$ cat src/rtl/vga_fb_pkg.sv
// rtl/vga_fb_pkg.sv - frame-buffer geometry, owner encoding and write-request types
package vga_fb_pkg;

  localparam int FB_W   = 320;
  localparam int FB_H   = 240;
  localparam int ADDR_W = 17;
  localparam int DATA_W = 12;

  typedef logic [DATA_W-1:0] rgb_t;
  typedef logic [ADDR_W-1:0] addr_t;

  typedef enum logic [1:0] {OWN_IDLE, OWN_RD, OWN_WR} owner_t;

  typedef struct packed {
    addr_t addr;
    rgb_t  data;
  } wr_req_t;

  // Display pixel (x, y) maps to buffer pixel (x/2, y/2); 320 = 256 + 64
  function automatic addr_t fb_addr(input logic [9:0] x, input logic [9:0] y);
    addr_t xh;
    addr_t yh;
    xh = addr_t'(x >> 1);
    yh = addr_t'(y >> 1);
    if (FB_W == 320) return (yh << 8) + (yh << 6) + xh;
    else return (yh * addr_t'(FB_W)) + xh;
  endfunction

endpackage

$ cat src/rtl/fb_wr_fifo.sv
// rtl/fb_wr_fifo.sv - synchronous write-request FIFO, power-of-2 depth
module fb_wr_fifo
  import vga_fb_pkg::*;
#(
  parameter int DEPTH = 4
) (
  input  logic    clk,
  input  logic    reset,
  input  logic    push,
  input  wr_req_t push_data,
  input  logic    pop,
  output wr_req_t pop_data,
  output logic    full,
  output logic    empty
);

  localparam int PW = $clog2(DEPTH);

  wr_req_t     mem [DEPTH];
  logic [PW:0] wr_ptr;
  logic [PW:0] rd_ptr;
  logic        do_push;
  logic        do_pop;

  // Extra pointer bit separates full from empty when the indices match
  assign full     = (wr_ptr[PW] != rd_ptr[PW]) && (wr_ptr[PW-1:0] == rd_ptr[PW-1:0]);
  assign empty    = (wr_ptr == rd_ptr);
  assign do_push  = push && !full;
  assign do_pop   = pop && !empty;
  assign pop_data = mem[rd_ptr[PW-1:0]];

  always_ff @(posedge clk) begin
    if (!reset) begin
      wr_ptr <= '0;
      rd_ptr <= '0;
    end else begin
      if (do_push) begin
        mem[wr_ptr[PW-1:0]] <= push_data;
        wr_ptr              <= wr_ptr + 1'b1;
      end
      if (do_pop) rd_ptr <= rd_ptr + 1'b1;
    end
  end

endmodule

$ cat src/rtl/vga_fb_arbiter.sv
// rtl/vga_fb_arbiter.sv - display/writer time-slot arbiter for a single-port frame buffer
// Optional statistics counters: VGA_FB_ARB_STATS_EN
module vga_fb_arbiter
  import vga_fb_pkg::*;
#(
  parameter int WFIFO_DEPTH = 4
) (
  input  logic              clk,
  input  logic              reset,
  input  logic              pix_tick,
  input  logic [9:0]        x_pixel,
  input  logic [9:0]        y_pixel,
  input  logic              DE,
  input  logic              wr_valid,
  output logic              wr_ready,
  input  logic [ADDR_W-1:0] wr_addr,
  input  logic [DATA_W-1:0] wr_data,
  output logic              mem_en,
  output logic              mem_we,
  output logic [ADDR_W-1:0] mem_addr,
  output logic [DATA_W-1:0] mem_wdata,
  input  logic [DATA_W-1:0] mem_rdata,
  output logic [DATA_W-1:0] rgb_out,
  output logic              de_out,
  output logic [15:0]       frame_cnt,
  output logic [15:0]       stall_cnt
);

  logic [1:0] slot_q;
  logic [1:0] slot;
  logic       rst_done;
  logic       active;
  owner_t     owner_q;
  owner_t     owner_d;
  wr_req_t    head;
  logic       fifo_full;
  logic       fifo_empty;

  // Keeps every output at 0 while reset is applied and for the cycle after it
  assign active   = reset && rst_done;
  assign slot     = pix_tick ? 2'd0 : slot_q;
  assign wr_ready = active && !fifo_full;

  fb_wr_fifo #(.DEPTH(WFIFO_DEPTH)) u_fifo (
    .clk       (clk),
    .reset     (reset),
    .push      (wr_valid && wr_ready),
    .push_data ('{addr: wr_addr, data: wr_data}),
    .pop       (owner_d == OWN_WR),
    .pop_data  (head),
    .full      (fifo_full),
    .empty     (fifo_empty)
  );

  always_ff @(posedge clk) begin
    if (!reset) begin
      slot_q   <= 2'd3;
      rst_done <= 1'b0;
      owner_q  <= OWN_IDLE;
    end else begin
      slot_q   <= (slot == 2'd3) ? 2'd3 : slot + 2'd1;
      rst_done <= 1'b1;
      owner_q  <= owner_d;
    end
  end

  always_comb begin
    owner_d = OWN_IDLE;
    if (active) begin
      if (slot == 2'd0 && DE) owner_d = OWN_RD;
      else if (!fifo_empty)   owner_d = OWN_WR;
    end
  end

  always_comb begin
    mem_en    = 1'b0;
    mem_we    = 1'b0;
    mem_addr  = '0;
    mem_wdata = '0;
    case (owner_d)
      OWN_RD: begin
        mem_en   = 1'b1;
        mem_addr = fb_addr(x_pixel, y_pixel);
      end
      OWN_WR: begin
        mem_en    = 1'b1;
        mem_we    = 1'b1;
        mem_addr  = head.addr;
        mem_wdata = head.data;
      end
      default: ;
    endcase
  end

  // A blanking tick overrides a capture landing on the same edge
  always_ff @(posedge clk) begin
    if (!reset) begin
      rgb_out <= '0;
      de_out  <= 1'b0;
    end else if (pix_tick && !DE) begin
      rgb_out <= '0;
      de_out  <= 1'b0;
    end else if (owner_q == OWN_RD) begin
      rgb_out <= mem_rdata;
      de_out  <= 1'b1;
    end
  end

`ifdef VGA_FB_ARB_STATS_EN
  always_ff @(posedge clk) begin
    if (!reset) begin
      frame_cnt <= '0;
      stall_cnt <= '0;
    end else begin
      if (pix_tick && x_pixel == 10'd0 && y_pixel == 10'd0) frame_cnt <= frame_cnt + 16'd1;
      if (wr_valid && !wr_ready && stall_cnt != 16'hFFFF)     stall_cnt <= stall_cnt + 16'd1;
    end
  end
`else
  assign frame_cnt = '0;
  assign stall_cnt = '0;
`endif

endmodule

$ cat config.mk
export PLATFORM = ihp-sg13g2
export DESIGN_NAME = vga_fb_arbiter
export DESIGN_NICKNAME = d
export VERILOG_FILES = /design/src/rtl/vga_fb_pkg.sv /design/src/rtl/fb_wr_fifo.sv /design/src/rtl/vga_fb_arbiter.sv
export SDC_FILE = /design/constraint.sdc
export NUM_CORES = 1
export LEC_CHECK = 0
export BUFFER_PORTS_ARGS = -buffer_cell sg13g2_buf_2
export CAP_MARGIN = 20
export CORE_MARGIN = 20
export CORE_UTILIZATION = 58
export CTS_BUF_LIST = sg13g2_buf_8
export CTS_CLUSTER_DIAMETER = 120
export CTS_CLUSTER_SIZE = 5
export DETAILED_ROUTE_END_ITERATION = 10
export HOLD_SLACK_MARGIN = 0.08
export PLACE_DENSITY = 0.93
export SETUP_SLACK_MARGIN = 0.5
export SLEW_MARGIN = 20
export SYNTH_ARGS = -nofsm -noshare
export SYNTH_HDL_FRONTEND = slang
export SYNTH_HIERARCHICAL = 1
export SYNTH_SLANG_ARGS = --single-unit
$ cat constraint.sdc
create_clock -name clk -period 2.54 [get_ports clk]
set_input_delay 0.381 -clock clk [delete_from_list [all_inputs] [get_ports clk]]
set_output_delay 0.381 -clock clk [all_outputs]
set_load 0.005 [all_outputs]
$ cat ihp-sg13g2_excerpts/config.mk
# From ihp-sg13g2/config.mk (excerpt)
# The design's config.mk overrides what is set with ?=.
export DONT_USE_CELLS += \
sg13g2_lgcp_1 \
sg13g2_sighold \
sg13g2_slgcp_1 \
sg13g2_dfrbp_2
export IO_PLACER_V ?= Metal2
export IO_PLACER_H ?= Metal3
export MIN_ROUTING_LAYER    ?= Metal2
export MAX_ROUTING_LAYER    ?= Metal5
$ cat ihp-sg13g2_excerpts/tech.lef
# From ihp-sg13g2/lef/sg13g2_tech.lef (excerpt)
LAYER Metal2
  TYPE ROUTING ;
  DIRECTION VERTICAL ;
  PITCH 0.48 ;
  WIDTH 0.20 ;
END Metal2
LAYER Metal3
  TYPE ROUTING ;
  DIRECTION HORIZONTAL ;
  PITCH 0.42 ;
  WIDTH 0.20 ;
END Metal3
LAYER Metal4
  TYPE ROUTING ;
  DIRECTION VERTICAL ;
  PITCH 0.48 ;
  WIDTH 0.20 ;
END Metal4
LAYER Metal5
  TYPE ROUTING ;
  DIRECTION HORIZONTAL ;
  PITCH 0.42 ;
  WIDTH 0.20 ;
END Metal5
# From ihp-sg13g2/lef/sg13g2_stdcell.lef (excerpt)
SITE CoreSite
  CLASS CORE ;
  SIZE 0.48 BY 3.78 ;
END CoreSite
$ cat ihp-sg13g2_excerpts/setRC.tcl
# From ihp-sg13g2/setRC.tcl (excerpt)
# kohm/um and pF/um, for estimates until the routed wires are extracted.
set_layer_rc -layer Metal2 -resistance 2.53519E-03 -capacitance 1.69121E-04
set_layer_rc -layer Metal3 -resistance 1.54329E-03 -capacitance 1.82832E-04
set_layer_rc -layer Metal4 -resistance 6.31424E-04 -capacitance 1.66454E-04
set_layer_rc -layer Metal5 -resistance 6.84051E-04 -capacitance 8.57431E-05
set_wire_rc -signal -resistance 2.07259E-03 -capacitance 1.73072E-04
set_wire_rc -clock -resistance 2.48603E-03 -capacitance 1.44812E-04
$ cat ihp-sg13g2_excerpts/cells.lib
/* An excerpt, not the whole library; the values are those that the flow read. It holds, for a
   selection of cell families, the type with the most instances after synthesis of run 1. It also
   covers part of the worst setup path after synthesis of run 1. Some of that path's arcs have their
   delay table, in full. Other cells, attributes and tables are omitted. */
/* ihp-sg13g2/lib/sg13g2_stdcell_typ_1p20V_25C.lib */
library (sg13g2_stdcell_typ_1p20V_25C) {
  delay_model : table_lookup;
  capacitive_load_unit (1,pf);
  leakage_power_unit : "1pW";
  time_unit : "1ns";
  voltage_unit : "1V";
  nom_temperature : 25;
  nom_voltage : 1.2;
  operating_conditions (sg13g2_stdcell_typ_1p20V_25C) {
    process : 1;
    temperature : 25;
    voltage : 1.2;
  }
  lu_table_template (TIMING_DELAY_7x7ds1) {
    variable_1 : input_net_transition;
    variable_2 : total_output_net_capacitance;
  }
  cell (sg13g2_buf_1) {
    area : 7.2576;
    cell_leakage_power : 110.317;
    pin (X) {
      direction : "output";
      function : "A";
    }
    pin (A) {
      direction : "input";
      capacitance : 0.00226339;
      rise_capacitance : 0.00229273;
      fall_capacitance : 0.00223405;
    }
  }
  cell (sg13g2_buf_16) {
    area : 45.36;
    pin (X) {
      direction : "output";
      function : "A";
      timing () {
        related_pin : "A";
        timing_sense : positive_unate;
        timing_type : combinational;
        cell_fall (TIMING_DELAY_7x7ds1) {
          index_1 ("0.0186, 0.0966, 0.174, 0.3294, 0.6408, 1.263, 2.5074");
          index_2 ("0.001, 0.3744, 0.624, 1.0368, 1.728, 2.88, 4.8");
          values ( \
            "0.0631229, 0.12956, 0.165312, 0.223308, 0.320019, 0.480939, 0.749005", \
            "0.100157, 0.167888, 0.203552, 0.261638, 0.358405, 0.519348, 0.78702", \
            "0.124746, 0.194519, 0.230303, 0.288416, 0.385101, 0.546034, 0.813954", \
            "0.160312, 0.234926, 0.270804, 0.328902, 0.425571, 0.586231, 0.854067", \
            "0.208986, 0.292811, 0.329244, 0.386726, 0.482565, 0.643289, 0.910704", \
            "0.26891, 0.367907, 0.406347, 0.464199, 0.560185, 0.719694, 0.985989", \
            "0.346639, 0.465055, 0.50836, 0.569306, 0.66554, 0.826143, 1.0922" \
          );
        }
      }
    }
    pin (A) {
      direction : "input";
      capacitance : 0.0170499;
      rise_capacitance : 0.0173358;
      fall_capacitance : 0.016764;
    }
  }
  cell (sg13g2_dfrbpq_1) {
    area : 48.9888;
    cell_leakage_power : 510.516;
    pin (Q) {
      direction : "output";
      function : "IQ";
    }
    pin (CLK) {
      direction : "input";
      capacitance : 0.00276968;
      rise_capacitance : 0.00296935;
      fall_capacitance : 0.00253673;
    }
    pin (D) {
      direction : "input";
      capacitance : 0.00141962;
      rise_capacitance : 0.00140953;
      fall_capacitance : 0.00142972;
    }
    pin (RESET_B) {
      direction : "input";
      capacitance : 0.00508666;
      rise_capacitance : 0.00509659;
      fall_capacitance : 0.00507838;
    }
    ff (IQ,IQN) {
      clear : "RESET_B'";
      clocked_on : "CLK";
      next_state : "D";
    }
  }
  cell (sg13g2_mux2_1) {
    area : 18.144;
    cell_leakage_power : 246.339;
    pin (X) {
      direction : "output";
      function : "(!S*A0)+(S*A1)";
    }
    pin (A0) {
      direction : "input";
      capacitance : 0.00278055;
      rise_capacitance : 0.00282301;
      fall_capacitance : 0.00273808;
    }
    pin (A1) {
      direction : "input";
      capacitance : 0.00288461;
      rise_capacitance : 0.0029269;
      fall_capacitance : 0.00284232;
    }
    pin (S) {
      direction : "input";
      capacitance : 0.00505031;
      rise_capacitance : 0.00509659;
      fall_capacitance : 0.00500403;
    }
  }
  cell (sg13g2_nand2_1) {
    area : 7.2576;
    cell_leakage_power : 81.2456;
    pin (Y) {
      direction : "output";
      function : "!(A*B)";
    }
    pin (A) {
      direction : "input";
      capacitance : 0.00288593;
      rise_capacitance : 0.00292764;
      fall_capacitance : 0.00284422;
    }
    pin (B) {
      direction : "input";
      capacitance : 0.00297812;
      rise_capacitance : 0.00309603;
      fall_capacitance : 0.0028602;
    }
  }
  cell (sg13g2_nor3_2) {
    area : 16.3296;
    pin (Y) {
      direction : "output";
      function : "!(A+B+C)";
      timing () {
        related_pin : "A";
        timing_sense : negative_unate;
        timing_type : combinational;
        cell_fall (TIMING_DELAY_7x7ds1) {
          index_1 ("0.0186, 0.0966, 0.174, 0.3294, 0.6408, 1.263, 2.5074");
          index_2 ("0.001, 0.0468, 0.078, 0.1296, 0.216, 0.36, 0.6");
          values ( \
            "0.0262725, 0.0810748, 0.116136, 0.173623, 0.269644, 0.42869, 0.693746", \
            "0.0566135, 0.128272, 0.165481, 0.22373, 0.319471, 0.478643, 0.74375", \
            "0.0743555, 0.164919, 0.207855, 0.270521, 0.368586, 0.527861, 0.792652", \
            "0.0987933, 0.220839, 0.274707, 0.350323, 0.459083, 0.62431, 0.890151", \
            "0.131998, 0.302776, 0.376038, 0.474456, 0.609862, 0.800712, 1.08347", \
            "0.173993, 0.417637, 0.521407, 0.656807, 0.839378, 1.0822, 1.41932", \
            "0.224347, 0.56549, 0.717142, 0.913593, 1.16654, 1.502, 1.94158" \
          );
        }
      }
    }
    pin (A) {
      direction : "input";
      capacitance : 0.00575969;
      rise_capacitance : 0.00569391;
      fall_capacitance : 0.00582547;
    }
    pin (B) {
      direction : "input";
      capacitance : 0.0057518;
      rise_capacitance : 0.00575015;
      fall_capacitance : 0.00575344;
    }
    pin (C) {
      direction : "input";
      capacitance : 0.00557185;
      rise_capacitance : 0.00574315;
      fall_capacitance : 0.00540054;
    }
  }
}
== The excerpt's cells in the synthesized netlist of run 1 ==
{| class="wikitable"
|+ Cells by type
! cell type !! count !! area (sq um)
|-
| dfrbpq_1 || 142 || 6956.4
|-
| mux2_1 || 116 || 2104.7
|-
| nand2_1 || 51 || 370.1
|-
| buf_1 || 48 || 348.4
|-
| nor3_2 || 3 || 49.0
|-
| buf_16 || 2 || 90.7
|-
| types not in the excerpt (32) || 279 || 3749.9
|-
| all cells || 641 || 13669.2
|}

== Worst setup path after synthesis of run 1, arc by arc ==
No wires, ideal clock.

* Kind: input port to output port
* Input arrival: 0.3810 ns

{| class="wikitable"
|+ Arc by arc
! cell type !! arc !! edge in and out !! input transition (ns) !! load (pF) !! arc delay (ns)
|-
| buf_16 || A -> X || fall -> fall || 0.0000 || 0.0330 || 0.0600
|-
| xnor2_1 || A -> Y || fall -> rise || 0.0215 || 0.0170 || 0.1495
|-
| and4_2 || D -> X || rise -> rise || 0.1677 || 0.0179 || 0.2534
|-
| nor3_2 || A -> Y || rise -> fall || 0.0717 || 0.0167 || 0.0697
|-
| nor4_2 || C -> Y || fall -> rise || 0.0660 || 0.0244 || 0.2473
|-
| mux2_2 || S -> X || rise -> fall || 0.2642 || 0.0059 || 0.2407
|-
| nor4_1 || C -> Y || fall -> rise || 0.0412 || 0.0022 || 0.1195
|-
| nand3b_1 || A_N -> Y || rise -> rise || 0.1032 || 0.0050 || 0.1018
|}

* Arrival time: 1.6230 ns
* Required time: 2.1590 ns
* Path slack: 0.5360 ns

==> results of run 1 <==
[how the worst max path moves through the flow]
stage                         endpoint  slack [ps]  depth (start not counted)
after floorplan           mem_addr[13]         540                          8
after global placement    mem_addr[13]         390                         10
after detailed placement  mem_addr[13]         380                         10
after CTS                  mem_addr[2]         510                          8
after global routing      mem_addr[14]         400                         10
final                     mem_addr[13]         510                         10
[where the power goes]
part | internal [uW] | total, uW | switching [uW]
combinational | 258 | 464 | 206
clock | 1430 | 2160 | 734
sequential | 3260 | 3330 | 66.7
total | 4950 | 5950 | 1010
[cells by family (layout without fill, tap and decap cells)]
| family | count (synthesis) | after routing | synth area share, % |
|---|---|---|---|
| other | 3 | 174 | 0.159 |
| multiplexers | 146 | 146 | 23.6 |
| AO/OA/AOI/OAI | 89 | 89 | 6.38 |
| flip-flops | 142 | 142 | 50.9 |
| buffers and inverters | 97 | 267 | 6.98 |
| XOR/XNOR | 24 | 24 | 2.55 |
| AND/OR/NAND/NOR | 140 | 140 | 9.41 |
[area by class of cell]
class                           instances  area [um^2]  area share (%)
Timing Repair Buffer                  179         1620            9.52
Sequential cell                       142         6960            41.0
Clock inverter                         14         76.2           0.449
Tie cell                              174         1260            7.44
Clock buffer                           49         1160            6.81
Inverter                               25          138           0.812
Multi-Input combinational cell        399         5770            34.0
[synthesized netlist by cell type, drive strengths merged (8+ instances only)]
cell    count  share of area [%]
mux4       29                8.1
buf        72                6.0
xnor2      13                1.4
dfrbpq    142                 51
and2       20                1.3
nand2      51                2.7
a21o        8               0.76
nor2       14               0.74
mux2      117                 16
xor2       11                1.2
o21ai      28                1.9
a22oi      13                1.0
nor3        9               0.76
inv        25                1.0
a21oi      38                2.5
[state kept, by name, summed over array words and instances, names as in the netlist, named ones only]
signal	flops
slot_q	2
rst_done	1
rgb_out	12
u_fifo/mem	116
owner_q	2
u_fifo/rd_ptr	3
u_fifo/wr_ptr	3
de_out	1
[routing by layer]
| metal | global-route usage (%) | vias to the layer above | share of wire, % |
|---|---|---|---|
| Metal2 | 24.3 | 2559 | 54 |
| Metal3 | 14.8 | 100 | 44 |
| Metal1 | - | 2883 | - |
| Metal5 | 0 | - | 0 |
| Metal4 | 0.313 | 0 | 2.3 |
[critical path, stage by stage]
cell and delay [ps]:
sg13g2_buf_4 80, sg13g2_nand3b_1 180, sg13g2_nor2_2 150, sg13g2_nor3_2 80
sg13g2_nor4_2 220, sg13g2_buf_2 150, sg13g2_a21oi_1 60, sg13g2_nor4_1 170
sg13g2_nand3b_1 100, sg13g2_buf_2 80
[stage by stage]
stage	cells	area [um^2]	hold WS, ps	util, %	power (uW)
floorplan	812	14900	256	-	3650
global placement	895	15400	267	68.4	3750
detailed placement	895	15400	279	68.4	3780
CTS	968	16800	222	74.3	5930
global route	982	17000	217	75.2	6140
finish	982	17000	231	75.2	5950
[timing repair]
| item | CTS | global route |
|---|---|---|
| pin swaps | 6 | 23 |
| setup endpoints to repair | 30 | 33 |
| setup buffers | 10 | 14 |
| gates resized for setup | 8 | 16 |
| hold buffers | 0 | 0 |
==> flow_metrics.tcl, run 1 <==
set metrics [dict create \
    outcome "finished, violations left" \
    failing_checks "max-fanout violations" \
    element_type_at_the_critical_path_start "input pin" \
    fmaxAchievable_mhz 493 \
    logic_depth_of_the_worst_register_to_register_path 9 \
    vias 5542 \
    first_iter_violations 300 \
    viasPerCell 5.64 \
    syn-mean-instance-area_um2 21.3 \
    postRouteAntennaNets 0 \
    setup.reg_to_reg.worst_slack_ps 590 \
    dpl.hpwl_um 19700 \
    global_route_wire_length_before_repair_um 41200 \
    tritoncts.num_buffers 49 \
    timing.setup.tns_ps 0 \
    worst-setup-path-type "in -> out" \
    vdd.ir_drop.worst_mv 3.30 \
    path_clk_slew_ps 30 \
    floorplan.die_area_um2 37500 \
    pre_cts_slack_ps 376 \
    number_of_antenna_violations_at_the_first_check_in_global_routing 0 \
    fin_ws_ps 512 \
    wl_metal4_um 612 \
    layout.cells.most_common_list "142 x sg13g2_dfrbpq_1, 142 x sg13g2_tiehi, 116 x sg13g2_buf_2, 116 x sg13g2_mux2_1, 55 x sg13g2_buf_1" \
    synth.cell_area_um2 13700 \
    critical_path_required_ps 2160 \
    synthFlopType "sg13g2_dfrbpq_1" \
    timing_worst_slew_pin_value_ps 385 \
    worst_r2r_startpoint "u_fifo/wr_ptr[0]" \
    fillers 859 \
    antennaDiodeCount 0 \
    postRouteWirelength_um 26900 \
    clk_latency_ps 300 \
    combined_global_route_utilization_of_all_metal_layers_pct 9.58 \
    drv_fanout 1 \
    drt-wirelength-per-cell_um 27.4 \
    max_cap_viol_count 0 \
    global_route.overflow_total 0 \
    io_pins 143 \
    via_count_of_the_first_global_routing_pass 5947 \
    core_region_area_um2 22600 \
    instance_count_along_the_most_critical_hold_path 1 \
    taps 0 \
    cts_tree "done" \
    cp_data_arrival_time_ps 1650 \
    metal3RoutedLength_um 11700 \
    std_cell_rows 39 \
    drive_above_1_share_pct 19.5 \
    hold_viol_final 0 \
    max_slew_margin_pct 84.7 \
    detailedRoute.firstPassIterationCount 4 \
    synthesis.instances 641 \
    maximum_root_to_sink_buffer_count 3 \
    starting_density_of_the_core_pct 60.6 \
    period_share_pct 79.8 \
    synthDistinctLibCells 38 \
    synth_seq_area_share_pct 50.9 \
    rsz0062_at_grt "true" \
    post-route-min-period_ps 2030 \
    areaGrowthSynthToFinish_pct 24.2 \
    worst_hold_path.endpoint "rst_done" \
    cell_at_the_root_of_the_clock_tree "sg13g2_buf_8" \
    finalWeightedCongestion 0.579 \
    metal2_length_um 14600 \
    final.setup_skew_ps 5.89 \
    portBuffers 108 \
    numClockSinks 142 \
    r2r_end "u_fifo/mem[3][6]" \
    min-delay-path-class "in -> reg" \
    pwr_density_cell_nw_per_um2 351 \
    worstSetupStartpoint "y_pixel[1]" \
    leakagePower_uw 0.483 \
    die_h_um 194 \
    largest_net_degree_at_the_start_of_global_routing 17 \
    crit_fanout 8 \
    type_of_destination_of_the_critical_path "primary output" \
    ys_ff_latch 142 \
    report.final.slew_viol_count 0 \
    final-setup-viol-count 0 \
    yosys_warnings 4 \
    hold_path_startpoint "reset" \
    drc_errors 0 \
    floorplan.die.width_um 194 \
    cts-htree-levels 5 \
    nets 1036 \
]
Note: power is estimated with default switching activity, not from simulation.
==> run 2: changes to the inputs <==
- clock period: 2.54 -> 2 ns (I/O delays scaled with it)
==> run 2 against run 1 <==
Flip-flop and latch count unchanged. Die area unchanged. Cell count increased by 9.8%. Clock power increased by 31%. The run ends with max-fanout violations, negative setup slack unresolved.
==> flow_metrics.tcl, run 2 (same netlist as run 1, synthesis figures left out) <==
set metrics [dict create \
    cts.hold.buffers_added 0 \
    crit_path_cell_trace "buf_16 -> xnor2_1 -> buf_1 -> nor2_2 -> buf_1 -> buf_1 -> buf_1 -> buf_1 -> buf_1 -> buf_1 -> buf_1 -> buf_1 -> nor2_1 -> xnor2_1 -> a22oi_1 -> inv_1 -> buf_2" \
    leakagePower_uw 0.429 \
    combined_global_route_utilization_of_all_metal_layers_pct 12.0 \
    post-route-min-period_ps 2050 \
    cp.buffers_inverters 12 \
    nets 1132 \
    critical_path_required_ps 1700 \
    die_h_um 194 \
    sw_frac_of_total_pct 18.9 \
    pwr_density_cell_nw_per_um2 412 \
    max_cap_viol_count 0 \
    fin_ws_ps -54.4 \
    timing_worst_slew_pin_value_ps 261 \
    cpMostUsedCell "sg13g2_buf_1" \
    cpMaxStageDelayCell "sg13g2_xnor2_1" \
    vias 6897 \
    layout.cells.most_common_list "142 x sg13g2_tiehi, 133 x sg13g2_dfrbpq_1, 131 x sg13g2_buf_2" \
    hold_viol_final 0 \
    final-setup-viol-count 2 \
    finalWeightedCongestion 0.575 \
    number_of_antenna_violations_at_the_first_check_in_global_routing 0 \
    clk_latency_ps 310 \
    pre_cts_slack_ps 62.9 \
    period_share_pct 103 \
    cp_top_family "buffers and inverters" \
    failing_checks "max-fanout violations, negative setup slack" \
    dpl-instance-area_um2 15600 \
    worst-setup-path-type "in -> out" \
    worst_hold_slack_ps 171 \
    max_slew_margin_pct 89.6 \
    layout.cell_area.non_filler_um2 19000 \
    taps 0 \
    largest_register_ffs 116 \
    cts_tree "done" \
    core_region_area_um2 22600 \
    std_cell_rows 39 \
    type_of_destination_of_the_critical_path "primary output" \
    postRouteAntennaNets 0 \
    crit_fanout 4 \
    io_pins 143 \
    final.setup_skew_ps 8.88 \
    maximum_root_to_sink_buffer_count 3 \
    drv_fanout 1 \
    total_switching_power_uw 1480 \
    largest_net_degree_at_the_start_of_global_routing 17 \
    fmaxAchievable_mhz 487 \
    floorplan.die.width_um 194 \
    slowest_delay_ps 130 \
    element_type_at_the_critical_path_start "input pin" \
    drt-wirelength-per-cell_um 35.2 \
    outcome "finished, violations left" \
    numClockSinks 142 \
    fillers 625 \
    via_count_of_the_first_global_routing_pass 6393 \
    final_common_cell "sg13g2_tiehi" \
    drive_above_1_share_pct 25.7 \
    floorplan.die_area_um2 37500 \
    report.final.slew_viol_count 0 \
    viasPerCell 6.40 \
    portBuffers 108 \
    first_iter_violations 665 \
    rsz0062_at_grt "true" \
    tritoncts.num_buffers 49 \
    power.share.sequential_pct 54.4 \
    dpl.hpwl_um 19300 \
    drc_errors 0 \
    global_route_wire_length_before_repair_um 49100 \
    internal_power_uw 6340 \
    starting_density_of_the_core_pct 60.6 \
    antennaDiodeCount 0 \
    worstSetupPathDepth 17 \
    power.combinational.fraction_pct 9.2 \
    areaGrowthSynthToFinish_pct 38.8 \
    min-delay-path-class "in -> reg" \
    vdd.ir_drop.worst_mv 10.0 \
    global_route.overflow_total 0 \
    instance_count_along_the_most_critical_hold_path 3 \
    cp_data_arrival_time_ps 1750 \
    path_clk_slew_ps 30 \
    cts-htree-levels 5 \
    postRouteWirelength_um 37900 \
    cell_at_the_root_of_the_clock_tree "sg13g2_buf_8" \
    clockPowerShare_pct 36.3 \
    post-route-util_pct 84.1 \
    logic_depth_of_the_worst_register_to_register_path 22 \
    detailedRoute.firstPassIterationCount 5 \
]
## run 2: final timing paths
kind	start	to	slack [ps]
min reg2reg	de_out	de_out	290
max reg2reg	slot_q[0]	slot_q[1]	180
min	mem_rdata[9]	rgb_out[9]	170
max	x_pixel[9]	mem_addr[9]	-50
## run 2: cell type report
| type | instances | area (um^2) | area share [%] |
|---|---|---|---|
| tie | 174 | 1260 | 6.66 |
| sequential | 142 | 6970 | 36.7 |
| inverter | 25 | 149 | 0.784 |
| clock inverter | 14 | 76.2 | 0.402 |
| clock buffer | 49 | 1160 | 6.09 |
| timing repair buffer | 275 | 3500 | 18.4 |
| multi-input combinational | 399 | 5860 | 30.9 |
## run 2: worst reg2reg max path, stage by stage, from the launching register on
cell             delay [ps]
sg13g2_dfrbpq_2         180
sg13g2_o21ai_1          110
sg13g2_buf_1            100
sg13g2_buf_1             70
sg13g2_buf_1             60
sg13g2_buf_1             70
sg13g2_buf_1             70
sg13g2_buf_1             60
sg13g2_buf_1             60
sg13g2_buf_1             60
sg13g2_buf_1             60
sg13g2_buf_1             70
sg13g2_buf_1             70
sg13g2_buf_1             60
sg13g2_buf_1             60
sg13g2_buf_1             60
sg13g2_buf_2             70
sg13g2_buf_2             70
sg13g2_buf_2             70
sg13g2_buf_2             60
sg13g2_buf_2             70
sg13g2_buf_2             70
sg13g2_nand2_2           50
## run 2: through the flow
step                      power (uW)  setup TNS [ps]  cells
final                           7820           -77.7   1078
after global routing            7990            -399   1078
after CTS                       7630               0   1050
after detailed placement        4790               0    906
after global placement          4770               0    906
after floorplan                 4640               0    812
## run 2: what timing repair did
action / in CTS / in global routing
setup buffers: 81 / 28
endpoints found under the setup margin: 147 / 129
pin swaps: 46 / 40
resized for setup: 91 / 89
## run 2: power groups by stage
stage                     combinational, uW  clock [uW]  sequential [uW]
after floorplan                         422           0             4220
after global placement                  529           0             4240
after detailed placement                542           0             4250
after CTS                               621        2780             4230
after global routing                    771        2960             4260
final                                   723        2840             4260
## run 2: routing by layer
layer   track usage (%)  wire length, um  up-vias
Metal1                -                -     3079
Metal2             32.5            19900     3347
Metal3             16.1            14200      463
Metal4             1.17             3800        8
Metal5                0               40        -
==> run 3: changes to the inputs <==
- PLACE_DENSITY: 0.93 -> 0.85
==> run 3 against run 2 <==
The flow finishes with violations (max-fanout violations). Via count is 7.0% lower. Hold slack worse by 14 ps. Die area stayed put. Setup slack better by 190 ps. Clock-buffer cell count stayed put. Sequential share of layout area is 0.063 points higher. Cell area is 0.17% lower. First-iteration DRC count is 39% lower. Critical path depth is 7 lower. Clock power is 2% lower. Cell count is 1.8% lower. Critical endpoint is now mem_addr[13]. Highest routed layer unchanged.
==> flow_metrics.tcl, run 3 (same netlist as run 1, synthesis figures left out) <==
set metrics [dict create \
    io_pins 143 \
    pre_cts_slack_ps 70.1 \
    drc_errors 0 \
    fin_ws_ps 138 \
    fmaxAchievable_mhz 537 \
    type_of_destination_of_the_critical_path "primary output" \
    combined_global_route_utilization_of_all_metal_layers_pct 10.0 \
    timing_worst_slew_pin_value_ps 286 \
    failing_checks "max-fanout violations" \
    outcome "finished, violations left" \
    portBuffers 108 \
    cts-htree-levels 5 \
    wl_metal4_um 1700 \
    global_route_wire_length_before_repair_um 43200 \
    cell_at_the_root_of_the_clock_tree "sg13g2_buf_8" \
    post-route-util_pct 83.9 \
    number_of_antenna_violations_at_the_first_check_in_global_routing 0 \
    final_common_cell "sg13g2_tiehi" \
    dpl-instance-area_um2 15500 \
    element_type_at_the_critical_path_start "input pin" \
    fillers 695 \
    clk_latency_ps 300 \
    max_slew_margin_pct 88.6 \
    drv_fanout 1 \
    period_share_pct 93.1 \
    drt-wirelength-per-cell_um 30.9 \
    postRouteAntennaNets 0 \
    hold_viol_final 0 \
    antennaDiodeCount 0 \
    rsz0062_at_grt "true" \
    std_cell_rows 39 \
    path_clk_slew_ps 30 \
    maximum_root_to_sink_buffer_count 3 \
    starting_density_of_the_core_pct 60.6 \
    areaGrowthSynthToFinish_pct 38.6 \
    floorplan.die_area_um2 37500 \
    pwr_density_cell_nw_per_um2 406 \
    highest-signal-layer "Metal5" \
    cp_data_arrival_time_ps 1560 \
    final-setup-viol-count 0 \
    post-route-min-period_ps 1860 \
    die_h_um 194 \
    report.final.slew_viol_count 0 \
    vias 6413 \
    postRouteWirelength_um 32800 \
    dp.cells 902 \
    timing.setup.tns_ps 0 \
    leakagePower_uw 0.421 \
    global_route.overflow_total 0 \
    detailedRoute.firstPassIterationCount 5 \
    max_cap_viol_count 0 \
    nets 1113 \
    crit_fanout 5 \
    taps 0 \
    cts.hold.buffers_added 0 \
    drive_above_1_share_pct 25.8 \
    viasPerCell 6.06 \
    tritoncts.num_buffers 49 \
    largest_net_degree_at_the_start_of_global_routing 17 \
    metal2_length_um 18200 \
    numClockSinks 142 \
    via_count_of_the_first_global_routing_pass 6116 \
    metal3RoutedLength_um 12800 \
    core_region_area_um2 22600 \
    final.setup_skew_ps 11.1 \
    worst-setup-path-type "in -> out" \
    instances_no_fill 1059 \
    cts_tree "done" \
    first_iter_violations 405 \
    critical_path_required_ps 1700 \
    floorplan.die.width_um 194 \
    layout.cells.most_common_list "142 x sg13g2_tiehi, 133 x sg13g2_dfrbpq_1, 119 x sg13g2_buf_2" \
    vdd.ir_drop.worst_mv 9.07 \
    dpl.hpwl_um 20400 \
    finalWeightedCongestion 0.552 \
    min-delay-path-class "in -> reg" \
    layout.cell_area.non_filler_um2 18900 \
    largest_register_ffs 116 \
]
-- run 3: cell types whose count changed in the layout (fill, tap and decap cells not counted), moves of 2 or more --
cell,previous run,this run
sg13g2_buf_1,92,79
sg13g2_buf_2,131,119
sg13g2_buf_8,72,77
sg13g2_nor2_1,10,12
sg13g2_nor2_2,4,2
sg13g2_nor3_1,4,2
sg13g2_nor3_2,5,7
-- run 3: final timing paths --
path	startpoint	to	slack, ps	depth (start not counted)
worst min-delay path	reset	rst_done	160	1
worst max-delay path	x_pixel[7]	mem_addr[13]	140	10
worst min register to register	de_out	de_out	290	2
worst max register to register	u_fifo/wr_ptr[1]	u_fifo/wr_ptr[2]	160	19
-- run 3: area by class of cell --
| cell class | count | area, um^2 | area share, % |
|---|---|---|---|
| clock buffer | 49 | 1160 | 6.10 |
| clock inverter | 14 | 76.2 | 0.402 |
| inverter | 25 | 149 | 0.785 |
| multi-input combinational | 399 | 5870 | 31.0 |
| sequential | 142 | 6970 | 36.8 |
| tie | 174 | 1260 | 6.67 |
| timing repair buffer | 256 | 3460 | 18.3 |
-- run 3: power breakdown --
| part | total [uW] | switching [uW] | internal, uW |
|---|---|---|---|
| registers | 4240 | 93.3 | 4140 |
| clock network | 2770 | 962 | 1810 |
| logic | 673 | 296 | 376 |
-- run 3: per-layer routing --
layer / GRT usage (%) / vias up
Metal4: 0.361 / 6
Metal2: 26.8 / 3065
Metal1: - / 3052
Metal5: 0 / -
Metal3: 14.5 / 290
-- run 3: critical path, cell delays in order --
cell             delay (ps)
sg13g2_buf_16            50
sg13g2_a21o_1           110
sg13g2_and4_2           210
sg13g2_nor3_2            60
sg13g2_nor4_2           140
sg13g2_buf_4            140
sg13g2_mux2_2           190
sg13g2_a22oi_1          100
sg13g2_nand3b_1         140
sg13g2_buf_2            110
-- run 3: through the flow --
step,power [uW],hold slack [ps]
after CTS,7560,138
after global placement,4760,266
after global routing,7880,146
after detailed placement,4800,284
final,7680,158
after floorplan,4640,256
-- run 3: timing repair --
item | in CTS | in global routing
setup endpoints to repair | 152 | 153
gates resized for setup | 88 | 88
setup buffers | 67 | 27
pin swaps | 37 | 44
hold endpoints to repair | 0 | 0
